<file path="config.mk">
export PLATFORM = asap7
export DESIGN_NAME = jacaranda_wb_slave_flat
export DESIGN_NICKNAME = d
export VERILOG_FILES = /design/src/rtl/jacaranda_wb_slave_if.sv /design/src/rtl/jacaranda_wb_slave.sv /design/src/flat_wrapper.sv
export SDC_FILE = /design/constraint.sdc
export NUM_CORES = 1
export LEC_CHECK = 0
export BUFFER_PORTS_ARGS = -buffer_cell BUFx2_ASAP7_75t_R
export CORE_ASPECT_RATIO = 0.9
export CORE_MARGIN = 1.5
export CORE_UTILIZATION = 46
export CORNER = BC
export CTS_BUF_LIST = BUFx4_ASAP7_75t_R
export DETAILED_ROUTE_END_ITERATION = 16
export PLACE_DENSITY_LB_ADDON = 0.1
export SLEW_MARGIN = 5
export SYNTH_ARGS = -nofsm -noshare
export SYNTH_HDL_FRONTEND = slang
export SYNTH_SLANG_ARGS = --single-unit
</file>
<file path="constraint.sdc">
# times in ps, capacitances in fF
create_clock -name wb_clk_i -period 493 [get_ports wb_clk_i]
set_clock_uncertainty 15 [all_clocks]
set_input_delay 0 -clock wb_clk_i [delete_from_list [all_inputs] [get_ports wb_clk_i]]
set_output_delay 0 -clock wb_clk_i [all_outputs]
set_load 2 [all_outputs]
</file>
<file path="src/rtl/jacaranda_wb_slave_if.sv">
// Wishbone classic-cycle bus bundle between the management SoC and the
// jacaranda-8 responder.
interface jacaranda_wb_slave_if;
    logic        wbs_cyc_i;
    logic        wbs_stb_i;
    logic        wbs_we_i;
    logic [3:0]  wbs_sel_i;
    logic [31:0] wbs_adr_i;
    logic [31:0] wbs_dat_i;
    logic        wbs_ack_o;
    logic [31:0] wbs_dat_o;

    modport master (
        output wbs_cyc_i, wbs_stb_i, wbs_we_i, wbs_sel_i, wbs_adr_i, wbs_dat_i,
        input  wbs_ack_o, wbs_dat_o
    );

    modport slave (
        input  wbs_cyc_i, wbs_stb_i, wbs_we_i, wbs_sel_i, wbs_adr_i, wbs_dat_i,
        output wbs_ack_o, wbs_dat_o
    );
endinterface

</file>
<file path="src/rtl/jacaranda_wb_slave.sv">
// Wishbone responder giving the host access to jacaranda-8 instruction memory,
// data memory and a small control register file (CPU reset, PC readback).
//
// state | meaning
// IDLE  | waiting for a hit in the window
// RD    | memory is returning data for the latched read; ack follows if still strobed
// ACK   | ack (and any write pulse) high for this one cycle
module jacaranda_wb_slave #(
    parameter logic [31:0] BASE_ADDR   = 32'h3000_0000,
    parameter logic [7:0]  SCRATCH_RST = 8'h00
) (
    input  logic                       wb_clk_i,
    input  logic                       wb_rst_i,
    jacaranda_wb_slave_if.slave        wbs,
    output logic [7:0]                 imem_addr,
    output logic [7:0]                 imem_w_data,
    output logic                       imem_w_en,
    input  logic [7:0]                 imem_r_data,
    output logic [7:0]                 dmem_addr,
    output logic [7:0]                 dmem_w_data,
    output logic                       dmem_w_en,
    input  logic [7:0]                 dmem_r_data,
    input  logic [7:0]                 cpu_pc,
    output logic                       cpu_reset
);

    typedef enum logic [1:0] {IDLE, RD, ACK} state_t;

    localparam logic [1:0] RGN_IMEM = 2'b00;
    localparam logic [1:0] RGN_DMEM = 2'b01;
    localparam logic [1:0] RGN_REG  = 2'b10;

    localparam logic [1:0] OFF_CTRL    = 2'd0;
    localparam logic [1:0] OFF_STATUS  = 2'd1;
    localparam logic [1:0] OFF_SCRATCH = 2'd2;

    state_t      state;
    logic        ctrl;
    logic [7:0]  scratch;
    logic [1:0]  rd_region;
    logic [1:0]  rd_off;
    logic        ack_q;
    logic [8:0]  dat_q;
    logic [8:0]  rd_mux;
    logic        hit;
    logic        strobed;
    logic [1:0]  region;
    logic [1:0]  reg_off;
    logic        unused_bits;

    assign strobed = wbs.wbs_cyc_i & wbs.wbs_stb_i;
    assign hit     = strobed & (wbs.wbs_adr_i[31:12] == BASE_ADDR[31:12]);
    assign region  = wbs.wbs_adr_i[11:10];
    assign reg_off = wbs.wbs_adr_i[3:2];

    assign imem_addr   = wbs.wbs_adr_i[9:2];
    assign dmem_addr   = wbs.wbs_adr_i[9:2];
    assign imem_w_data = wbs.wbs_dat_i[7:0];
    assign dmem_w_data = wbs.wbs_dat_i[7:0];

    assign wbs.wbs_ack_o = ack_q;
    assign wbs.wbs_dat_o = {23'b0, dat_q};
    assign cpu_reset     = ctrl;

    // Only byte lane 0 and word-aligned addresses carry meaning.
    assign unused_bits = ^{wbs.wbs_sel_i[3:1], wbs.wbs_adr_i[1:0], wbs.wbs_dat_i[31:8]};

    // Read data selected by the region/offset latched when the read was accepted.
    always_comb begin
        rd_mux = 9'd0;
        case (rd_region)
            RGN_IMEM: rd_mux = {1'b0, imem_r_data};
            RGN_DMEM: rd_mux = {1'b0, dmem_r_data};
            RGN_REG: begin
                case (rd_off)
                    OFF_CTRL:    rd_mux = {8'd0, ctrl};
                    OFF_STATUS:  rd_mux = {~ctrl, cpu_pc};
                    OFF_SCRATCH: rd_mux = {1'b0, scratch};
                    default:     rd_mux = 9'd0;
                endcase
            end
            default: rd_mux = 9'd0;
        endcase
    end

    // Bus FSM with registered ack, read data, write pulses and control registers.
    always_ff @(posedge wb_clk_i or posedge wb_rst_i) begin
        if (wb_rst_i) begin
            state     <= IDLE;
            ack_q     <= 1'b0;
            dat_q     <= 9'd0;
            imem_w_en <= 1'b0;
            dmem_w_en <= 1'b0;
            ctrl      <= 1'b1;
            scratch   <= SCRATCH_RST;
            rd_region <= 2'b00;
            rd_off    <= 2'b00;
        end else begin
            case (state)
                IDLE: begin
                    if (hit && wbs.wbs_we_i) begin
                        state <= ACK;
                        ack_q <= 1'b1;
                        if (wbs.wbs_sel_i[0]) begin
                            // Memory writes are only allowed while the CPU is held.
                            if (region == RGN_IMEM && ctrl) imem_w_en <= 1'b1;
                            if (region == RGN_DMEM && ctrl) dmem_w_en <= 1'b1;
                            if (region == RGN_REG && reg_off == OFF_CTRL)    ctrl    <= wbs.wbs_dat_i[0];
                            if (region == RGN_REG && reg_off == OFF_SCRATCH) scratch <= wbs.wbs_dat_i[7:0];
                        end
                    end else if (hit) begin
                        state     <= RD;
                        rd_region <= region;
                        rd_off    <= reg_off;
                    end
                end
                RD: begin
                    if (strobed) begin
                        dat_q <= rd_mux;
                        ack_q <= 1'b1;
                        state <= ACK;
                    end else begin
                        state <= IDLE;
                    end
                end
                ACK: begin
                    ack_q     <= 1'b0;
                    imem_w_en <= 1'b0;
                    dmem_w_en <= 1'b0;
                    state     <= IDLE;
                end
                default: state <= IDLE;
            endcase
        end
    end

endmodule

</file>
<file path="src/flat_wrapper.sv">
// flat-port wrapper written by rule: the top's interface ports become plain ports
module jacaranda_wb_slave_flat 
#(
    parameter logic [31:0] BASE_ADDR   = 32'h3000_0000,
    parameter logic [7:0]  SCRATCH_RST = 8'h00
)
  (wb_clk_i, wb_rst_i, imem_addr, imem_w_data, imem_w_en, imem_r_data, dmem_addr, dmem_w_data, dmem_w_en, dmem_r_data, cpu_pc, cpu_reset, wbs_wbs_cyc_i, wbs_wbs_stb_i, wbs_wbs_we_i, wbs_wbs_sel_i, wbs_wbs_adr_i, wbs_wbs_dat_i, wbs_wbs_ack_o, wbs_wbs_dat_o);
  jacaranda_wb_slave_if wbs_i ();
  input  logic wb_clk_i;
  input  logic wb_rst_i;
  output logic [7:0] imem_addr;
  output logic [7:0] imem_w_data;
  output logic imem_w_en;
  input  logic [7:0] imem_r_data;
  output logic [7:0] dmem_addr;
  output logic [7:0] dmem_w_data;
  output logic dmem_w_en;
  input  logic [7:0] dmem_r_data;
  input  logic [7:0] cpu_pc;
  output logic cpu_reset;
  input wire logic [$bits(wbs_i.wbs_cyc_i)-1:0] wbs_wbs_cyc_i;
  input wire logic [$bits(wbs_i.wbs_stb_i)-1:0] wbs_wbs_stb_i;
  input wire logic [$bits(wbs_i.wbs_we_i)-1:0] wbs_wbs_we_i;
  input wire logic [$bits(wbs_i.wbs_sel_i)-1:0] wbs_wbs_sel_i;
  input wire logic [$bits(wbs_i.wbs_adr_i)-1:0] wbs_wbs_adr_i;
  input wire logic [$bits(wbs_i.wbs_dat_i)-1:0] wbs_wbs_dat_i;
  output wire logic [$bits(wbs_i.wbs_ack_o)-1:0] wbs_wbs_ack_o;
  output wire logic [$bits(wbs_i.wbs_dat_o)-1:0] wbs_wbs_dat_o;
  assign wbs_i.wbs_cyc_i = wbs_wbs_cyc_i;
  assign wbs_i.wbs_stb_i = wbs_wbs_stb_i;
  assign wbs_i.wbs_we_i = wbs_wbs_we_i;
  assign wbs_i.wbs_sel_i = wbs_wbs_sel_i;
  assign wbs_i.wbs_adr_i = wbs_wbs_adr_i;
  assign wbs_i.wbs_dat_i = wbs_wbs_dat_i;
  assign wbs_wbs_ack_o = wbs_i.wbs_ack_o;
  assign wbs_wbs_dat_o = wbs_i.wbs_dat_o;
  jacaranda_wb_slave #(.BASE_ADDR(BASE_ADDR), .SCRATCH_RST(SCRATCH_RST)) u_core (.wb_clk_i(wb_clk_i), .wb_rst_i(wb_rst_i), .wbs(wbs_i), .imem_addr(imem_addr), .imem_w_data(imem_w_data), .imem_w_en(imem_w_en), .imem_r_data(imem_r_data), .dmem_addr(dmem_addr), .dmem_w_data(dmem_w_data), .dmem_w_en(dmem_w_en), .dmem_r_data(dmem_r_data), .cpu_pc(cpu_pc), .cpu_reset(cpu_reset));
endmodule
</file>
==> impl_metrics.ini, run 1 <==
[timing]
clock.fmax_mhz = 4050
setup-violations-final = 0
rsz0062_at_grt = no
drv_slew = 0
fin_crit_sh_pct = 50.1
slew_headroom_pct = 46.6
fin_setup_tns_ps = 0
final-hold-violation-count = 0
period_needed_ps = 247
tightestPinTransition_ps = 171

[drt]
drt_iter0_markers = 50
routedWlPerCell_um = 1.57
wl_m4_um = 114
route.m3.wl_um = 301
drc = 0
vias = 2620
drt-pass1-iter-count = 2
ant_nets = 0
vias_per_cell = 5.57
finalWirelength_um = 736
wl_m2_um = 245

[clock_tree]
cts_tree = done
root_buffer = BUFx4
cts_hold_buffers = 101
cts_made_buffers = 3
clk_latency_ps = 41
cts_setup_buffers = 0
htree_levels = 1
path_clk_slew_ps = 21
clock_path_buffers = 2
cts-resized-gates = 0
clock_sinks = 27

[grt]
grt_pass1_vias = 2644
overflow = 0
grt_pass1_wl_mm = 1.15
grt_usage_pct = 7.80
grt_max_degree = 28

[setup_path]
cp-end-kind = register
r2r_start = u_core.state[0]
worstPathRequired_ps = 506
crit_arrival_ps = 260
start_kind = register
rr_worst_depth = 6
ff2ff_setup_slack_ps = 246
cp_max_fo = 8
worstSetupPathType = reg -> reg
r2r-end = u_core.scratch[4]

[yosys]
synth_compound_area_share_pct = 18.1
yosys.area_share.xor_xnor_pct = 0
yosys_warnings = 1
synth_comb_area_leader = buffers and inverters
yosysUniqueCellTypes = 21
yosysSeqAreaShare_pct = 38.0
syn_area_per_cell_um2 = 0.118
ys_ff_latch = 27
synth_fa_ha_area_share_pct = 0
synth_area_um2 = 26.9
synth_simple_gate_area_share_pct = 21.5
synthCells = 229

[layout]
nets = 516
layout_commonest_cell = BUFx2
stdcell_count = 470
nFillCells = 335
antennaDiodeCount = 0
final_cell_mix = BUFx2, INVx1, DFFASRHQNx1, TIEHIx1, TIELOx1
drive_above_1_share_pct = 57.7
layout-area-overhead-vs-synth_pct = 52.1

[run_status]
run_status = complete, no violations

[pwr]
power_density_nw_per_um2 = 3890
intPower_uw = 112
p_leak_uw = 0.0236
combPwrFrac_pct = 30.1
swShare_pct = 29.7
p_switching_uw = 47.3
pwr-share-seq_pct = 42.5
clockPowerShare_pct = 27.4
peakVddDrop_mv = 1.44

[place]
place.gp.congestion = 0.516
io_buffers = 94
dp_cells = 362
dp_hpwl_um = 531

[run]
maxCapViolations = 0

[floorplanning]
die_w_um = 11.1
ioPinCount = 165
core_um2 = 56.5
num_rows = 26
start_util_pct = 47.7
dieHeight_um = 10.3
die_area_um2 = 113

[min_path]
min-delay-start = wbs_wbs_adr_i[6]
whs_path_depth = 1
whs_endpoint = imem_addr[4]
worstHoldPathType = in -> out
-- registers in the layout, indices dropped and copies added, names as in the netlist --
register and cells:
u_core.cpu_reset 1, u_core.rd_region 2, u_core.imem_w_en 1, u_core.dat_q 9, u_core.scratch 8, u_core.rd_off 2
u_core.state 2, u_core.wbs.wbs_ack_o 1, u_core.dmem_w_en 1
-- critical path, stage by stage, from the launching register on --
cell and delay, ps:
DFFASRHQNx1 55, NAND2x1 20, OR5x1 38, OR5x1 58, NAND2x1 16, OA21x2 17
BUFx2 12
-- metrics by stage --
step | setup slack [ps] | area (um^2) | power, uW | util [%] | hold WS, ps
after floorplan | 280 | 29.0 | 94.3 | - | -12.0
after global placement | 264 | 32.9 | 102 | 58.3 | -14.9
after detailed placement | 262 | 32.9 | 103 | 58.3 | -14.9
after CTS | 247 | 40.7 | 159 | 72.1 | -4.54
after global routing | 239 | 40.9 | 164 | 72.5 | 0.524
final | 246 | 40.9 | 159 | 72.5 | 0.720
-- cell families (layout without fill, tap and decap cells) --
logic type / after synthesis / after routing
other: 2 / 50
flip-flops: 27 / 27
AO/OA/AOI/OAI: 44 / 44
buffers and inverters: 95 / 236
AND/OR/NAND/NOR: 61 / 61
-- per-layer routing --
metal | track usage [%] | share of wire [%] | vias to the layer above
M1 | - | - | 1033
M2 | 15.3 | 33 | 1294
M3 | 14.2 | 41 | 220
M4 | 4.71 | 15 | 73
M5 | 4.41 | 10 | 0
M6 | 0 | 0 | 0
M7 | 0 | 0 | -
-- cells in the mapped netlist --
library cell | count | area [um^2]
AO222x2 | 7 | 1.22
OAI21x1 | 2 | 0.233
TIEHIx1 | 1 | 0.0437
AND5x1 | 1 | 0.117
OR4x1 | 9 | 0.919
AND4x1 | 3 | 0.306
AND2x2 | 9 | 0.787
OR3x1 | 5 | 0.437
AND3x1 | 1 | 0.0875
OR5x1 | 5 | 0.583
NAND2x1 | 22 | 1.92
BUFx2 | 61 | 4.45
AO22x1 | 1 | 0.131
TIELOx1 | 1 | 0.0437
OA21x2 | 22 | 2.25
NOR3x1 | 1 | 0.160
INVx1 | 34 | 1.49
AO21x1 | 12 | 1.05
DFFASRHQNx1 | 27 | 10.2
NOR2x1 | 4 | 0.350
OR3x2 | 1 | 0.102
-- cell type report --
type / count / area, um^2 / share of cell area (%)
Multi-Input combinational cell: 105 / 10.7 / 26.0
Tie cell: 50 / 2.19 / 5.34
Timing Repair Buffer: 198 / 14.4 / 35.3
Clock buffer: 4 / 0.408 / 0.998
Tap cell: 52 / 1.52 / 3.71
Inverter: 34 / 1.49 / 3.63
Sequential cell: 27 / 10.2 / 25.0
-- power by group through the flow --
| stage | logic, uW | clock network, uW | registers, uW |
|---|---|---|---|
| CTS | 46.9 | 44.1 | 67.7 |
| floorplan | 24.8 | 0 | 69.5 |
| global route | 50.5 | 46.1 | 67.7 |
| detailed placement | 33.0 | 0 | 69.7 |
| global placement | 32.7 | 0 | 69.7 |
| finish | 47.8 | 43.6 | 67.7 |
-- worst max path at each step --
stage | start | end | slack, ps | cells after the start
floorplan | u_core.state[0] | u_core.scratch[0] | 280 | 6
global placement | u_core.state[0] | u_core.scratch[6] | 264 | 5
detailed placement | u_core.state[0] | u_core.scratch[5] | 262 | 5
CTS | u_core.state[0] | u_core.scratch[5] | 247 | 6
global route | u_core.state[0] | u_core.scratch[4] | 239 | 6
finish | u_core.state[0] | u_core.scratch[4] | 246 | 6
Power figures use the tool's default switching activity.
==> run 2: changes to the inputs <==
--- a/config.mk
+++ b/config.mk
@@ -8,7 +8,7 @@
 export BUFFER_PORTS_ARGS = -buffer_cell BUFx2_ASAP7_75t_R
 export CORE_ASPECT_RATIO = 0.9
 export CORE_MARGIN = 1.5
-export CORE_UTILIZATION = 46
+export CORE_UTILIZATION = 43
 export CORNER = BC
 export CTS_BUF_LIST = BUFx4_ASAP7_75t_R
 export DETAILED_ROUTE_END_ITERATION = 16
==> constraint.sdc (replaced) <==
# times in ps, capacitances in fF
create_clock -name wb_clk_i -period 250 [get_ports wb_clk_i]
set_clock_uncertainty 15 [all_clocks]
set_input_delay 0 -clock wb_clk_i [delete_from_list [all_inputs] [get_ports wb_clk_i]]
set_output_delay 0 -clock wb_clk_i [all_outputs]
set_load 2 [all_outputs]
==> run 2 against run 1 <==
Net effect: non-clock buffer count rose by 12; final area increased by 2.4%; fmax grew 4.4%; critical path type unchanged; critical endpoint unchanged.
==> impl_metrics.ini, run 2 (synthesis gave the netlist of run 1 again) <==
[clock_tree]
cts_setup_buffers = 0
clock_path_buffers = 2
htree_levels = 1
path_clk_slew_ps = 21
clk_latency_ps = 41
root_buffer = BUFx4
cts_made_buffers = 3
cts_tree = done
clock_sinks = 27

[layout]
final_area_um2 = 41.9
largest_register_ffs = 9
layout-area-overhead-vs-synth_pct = 55.7
nets = 528
drive_above_1_share_pct = 58.8
stdcell_count = 484
antennaDiodeCount = 0
utilization_pct = 69.1
regMostFlops = u_core.dat_q
largestRegisters = u_core.dat_q (9), u_core.scratch (8)
final_cell_mix = BUFx2, INVx1, DFFASRHQNx1, TIEHIx1, TIELOx1
layout_commonest_cell = BUFx2

[setup_path]
start_kind = register
cp_slowest_stage_delay_ps = 58
cp_max_fo = 8
worstPathRequired_ps = 264
crit_arrival_ps = 250
cp_slowest_cell = OR5x1
worstSetupPathType = reg -> reg
cp_cell_sequence = NAND2x1 > OR5x1 > OR5x1 > NAND2x1 > OA21x2 > BUFx2
cp-end-kind = register

[drt]
vias_per_cell = 5.44
ant_nets = 0
drt-pass1-iter-count = 4
routedWlPerCell_um = 1.55
drt_iter0_markers = 45
vias = 2632
drc = 0
finalWirelength_um = 748

[floorplanning]
die_w_um = 11.3
num_rows = 27
core_um2 = 60.6
dieHeight_um = 10.5
ioPinCount = 165
die_area_um2 = 119
start_util_pct = 44.4

[place]
dp_hpwl_um = 550
dp_worst_setup_slack_ps = 29.7
io_buffers = 94
place.gp.congestion = 0.540
dpl_cell_area_um2 = 33.3
dp_cells = 368

[timing]
fin_setup_tns_ps = 0
setup-violations-final = 0
rsz0062_at_grt = no
clock.fmax_mhz = 4230
final-hold-violation-count = 0
fin_crit_sh_pct = 94.6
drv_slew = 0
tightestPinTransition_ps = 73.8
slew_headroom_pct = 76.9
fin_ws_ps = 13.6
period_needed_ps = 236

[pwr]
peakVddDrop_mv = 2.70
p_leak_uw = 0.0245
power_density_nw_per_um2 = 7540

[run]
maxCapViolations = 0

[grt]
grt_usage_pct = 7.42
overflow = 0
grt_pass1_vias = 2611
grt_pass1_wl_mm = 1.14
grt_max_degree = 16

[run_status]
run_status = complete, no violations

[min_path]
worstHoldPathType = in -> out
-- run 2: changes by cell type in the layout (fill, tap and decap cells not counted), sizes merged --
cell / previous run / this run
BUF: 202 / 214
-- run 2: metal layers --
| layer | vias to the layer above | track usage [%] | wire length (um) |
|---|---|---|---|
| M1 | 1057 | - | - |
| M2 | 1298 | 14.4 | 250 |
| M3 | 201 | 13.9 | 326 |
| M4 | 76 | 3.93 | 99 |
| M5 | 0 | 4.36 | 72 |
| M6 | 0 | 0 | 0 |
| M7 | - | 0 | 0 |
-- run 2: worst paths after layout --
check,startpoint,to,slack (ps),cells past startpoint
hold reg to reg,u_core.dat_q[8],u_core.dat_q[8],33,2
hold / removal,wbs_wbs_adr_i[7],dmem_addr[5],0.7,1
setup reg to reg,u_core.state[0],u_core.scratch[4],14,6
min in group asynchronous,wb_rst_i,u_core.cpu_reset,4,7
setup / recovery,u_core.state[0],u_core.scratch[4],14,6
max in group asynchronous,wb_rst_i,u_core.dat_q[1],171,8
-- run 2: power by group --
part | internal, uW | switching, uW
sequential | 131 | 2.24
combinational | 53.0 | 44.0
clock | 38.5 | 47.7
-- run 2: layout make-up --
| cell class | count | area (um^2) |
|---|---|---|
| Clock buffer | 4 | 0.408 |
| Fill cell | 385 | 18.7 |
| Inverter | 34 | 1.49 |
| Tap cell | 54 | 1.57 |
| Multi-Input combinational cell | 105 | 10.7 |
| Sequential cell | 27 | 10.2 |
| Tie cell | 50 | 2.19 |
| Timing Repair Buffer | 210 | 15.4 |
-- run 2: stage by stage --
stage               power [uW]  hold WS, ps
floorplan                  186        -12.0
global placement           202        -14.9
detailed placement         203        -14.9
CTS                        314        -6.60
global route               327         1.13
finish                     316        0.686
-- run 2: what timing repair did --
| action | 4_1_cts | 5_1_grt |
|---|---|---|
| gates resized for setup | 0 | 0 |
| hold endpoints to repair | 55 | 11 |
| hold buffers | 101 | 11 |
-- run 2: worst max-delay path: cells and delay by family, from the launching register on --
family	cells	cell delay (ps)
buffers and inverters	1	12
AOI/OAI and AO/OA	1	17
DFF	1	54
and+or+nand+nor	4	123
==> run 3: changes to the inputs <==
==> constraint.sdc (replaced) <==
# times in ps, capacitances in fF
create_clock -name wb_clk_i -period 220 [get_ports wb_clk_i]
set_clock_uncertainty 15 [all_clocks]
set_input_delay 0 -clock wb_clk_i [delete_from_list [all_inputs] [get_ports wb_clk_i]]
set_output_delay 0 -clock wb_clk_i [all_outputs]
set_load 2 [all_outputs]
==> run 3 against run 2 <==
Net effect: core utilization grew 0.58 points; final area increased by 0.83%; via count is 0.99% higher; cell count up 0.62%; fmax is 12% higher; critical path depth up 1; sequential power rose by 14%; combinational power increased by 13%; wire length rose by 2.0%; clock power is 15% higher.
==> impl_metrics.ini, run 3 (synthesis gave the netlist of run 1 again) <==
[min_path]
min-delay-start = wbs_wbs_adr_i[28]
whs_endpoint = u_core.state[0]
whs_path_depth = 7
worstHoldPathType = in -> reg

[place]
dp_hpwl_um = 555
dpl_cell_area_um2 = 33.7
place.gp.congestion = 0.538
io_buffers = 94
dp_worst_setup_slack_ps = 18.9

[grt]
grt_max_degree = 16
overflow = 0
grt_pass1_wl_mm = 1.15
grt_pass1_vias = 2564
grt_usage_pct = 7.49

[drt]
routedWlPerCell_um = 1.57
drt-pass1-iter-count = 3
vias_per_cell = 5.46
drt_iter0_markers = 70
drc = 0
ant_nets = 0
finalWirelength_um = 763
vias = 2658

[layout]
nFillCells = 355
largest_register_ffs = 9
regMostFlops = u_core.dat_q
drive_above_1_share_pct = 59.1
largestRegisters = u_core.dat_q (9), u_core.scratch (8)
layout_commonest_cell = BUFx2
final_area_um2 = 42.3
layout-area-overhead-vs-synth_pct = 57.0
antennaDiodeCount = 0
nets = 531
final_cell_mix = BUFx2, INVx1, DFFASRHQNx1, TIEHIx1, TIELOx1

[clock_tree]
cts-resized-gates = 0
htree_levels = 1
path_clk_slew_ps = 20
root_buffer = BUFx4
clk_latency_ps = 41
clock_sinks = 27
cts_tree = done
clock_path_buffers = 2
cts_made_buffers = 3

[run]
maxCapViolations = 0

[setup_path]
crit_start = u_core.state[1]
rr_worst_depth = 7
r2r-end = u_core.scratch[4]
cp_max_fo = 8
cp-end-kind = register
r2r_start = u_core.state[1]
worstSetupPathType = reg -> reg
start_kind = register
ff2ff_setup_slack_ps = 9
crit_arrival_ps = 224
worstPathRequired_ps = 234

[timing]
slew_headroom_pct = 83.7
period_needed_ps = 211
fin_setup_tns_ps = 0
clock.fmax_mhz = 4740
setup-violations-final = 0
rsz0062_at_grt = no
drv_slew = 0
final-hold-violation-count = 0
fin_ws_ps = 9.03
tightestPinTransition_ps = 52.0
holdWs_ps = 0.442
fin_crit_sh_pct = 95.9

[run_status]
run_status = complete, no violations

[pwr]
power_density_nw_per_um2 = 8520
p_leak_uw = 0.0252
power.total_uw = 360
peakVddDrop_mv = 2.95

[floorplanning]
dieHeight_um = 10.5
num_rows = 27
start_util_pct = 44.4
die_w_um = 11.3
ioPinCount = 165
core_um2 = 60.6
die_area_um2 = 119
-- run 3: changes by cell type in the layout (fill, tap and decap cells not counted), sizes merged --
cell and delta:
BUF +3
-- run 3: report_power, final --
part | switching (uW) | internal (uW)
Combinational | 50.1 | 60.0
Sequential | 2.56 | 149
Clock | 55.1 | 43.8
Total | 108 | 252
-- run 3: layer usage --
metal	up-vias	GRT usage, %	wire length (um)
M1	1063	-	-
M2	1307	15.0	248
M3	214	13.6	335
M4	74	4.03	111
M5	0	4.39	68
M6	0	0	0
M7	-	0	0
-- run 3: metrics by stage --
| stage | util [%] | std cells |
|---|---|---|
| after global placement | 55.5 | 371 |
| final | 69.7 | 487 |
| after detailed placement | 55.5 | 371 |
| after floorplan | - | 277 |
| after CTS | 68.4 | 476 |
| after global routing | 69.7 | 487 |
-- run 3: how the worst max path moves through the flow --
| stage | to | cells after the start |
|---|---|---|
| after floorplan | u_core.scratch[0] | 6 |
| after global placement | u_core.scratch[1] | 6 |
| after detailed placement | u_core.scratch[1] | 6 |
| after CTS | u_core.scratch[1] | 7 |
| after global routing | u_core.scratch[2] | 7 |
| final | u_core.scratch[4] | 7 |
-- run 3: final cells by class --
cell class	count	area [um^2]	area share [%]
flip-flops and latches	27	10.2	24.2
repair buffers	213	15.7	37.2
clock buffers	4	0.408	0.966
tie cells	50	2.19	5.17
multi-input cells	105	10.7	25.2
inverters	34	1.49	3.52
well taps	54	1.57	3.73
-- run 3: what timing repair did --
action,CTS,global route
setup buffers,0,2
endpoints found under the hold margin,52,9
setup endpoints to repair,0,13
hold buffers,101,9
-- run 3: worst max-delay path: stages (launching register included) --
cell,delay (ps)
DFFASRHQNx1,49
NAND2x1,12
OR5x1,36
OR5x1,30
BUFx6f,18
NAND2x1,9
OA21x2,16
BUFx2,12
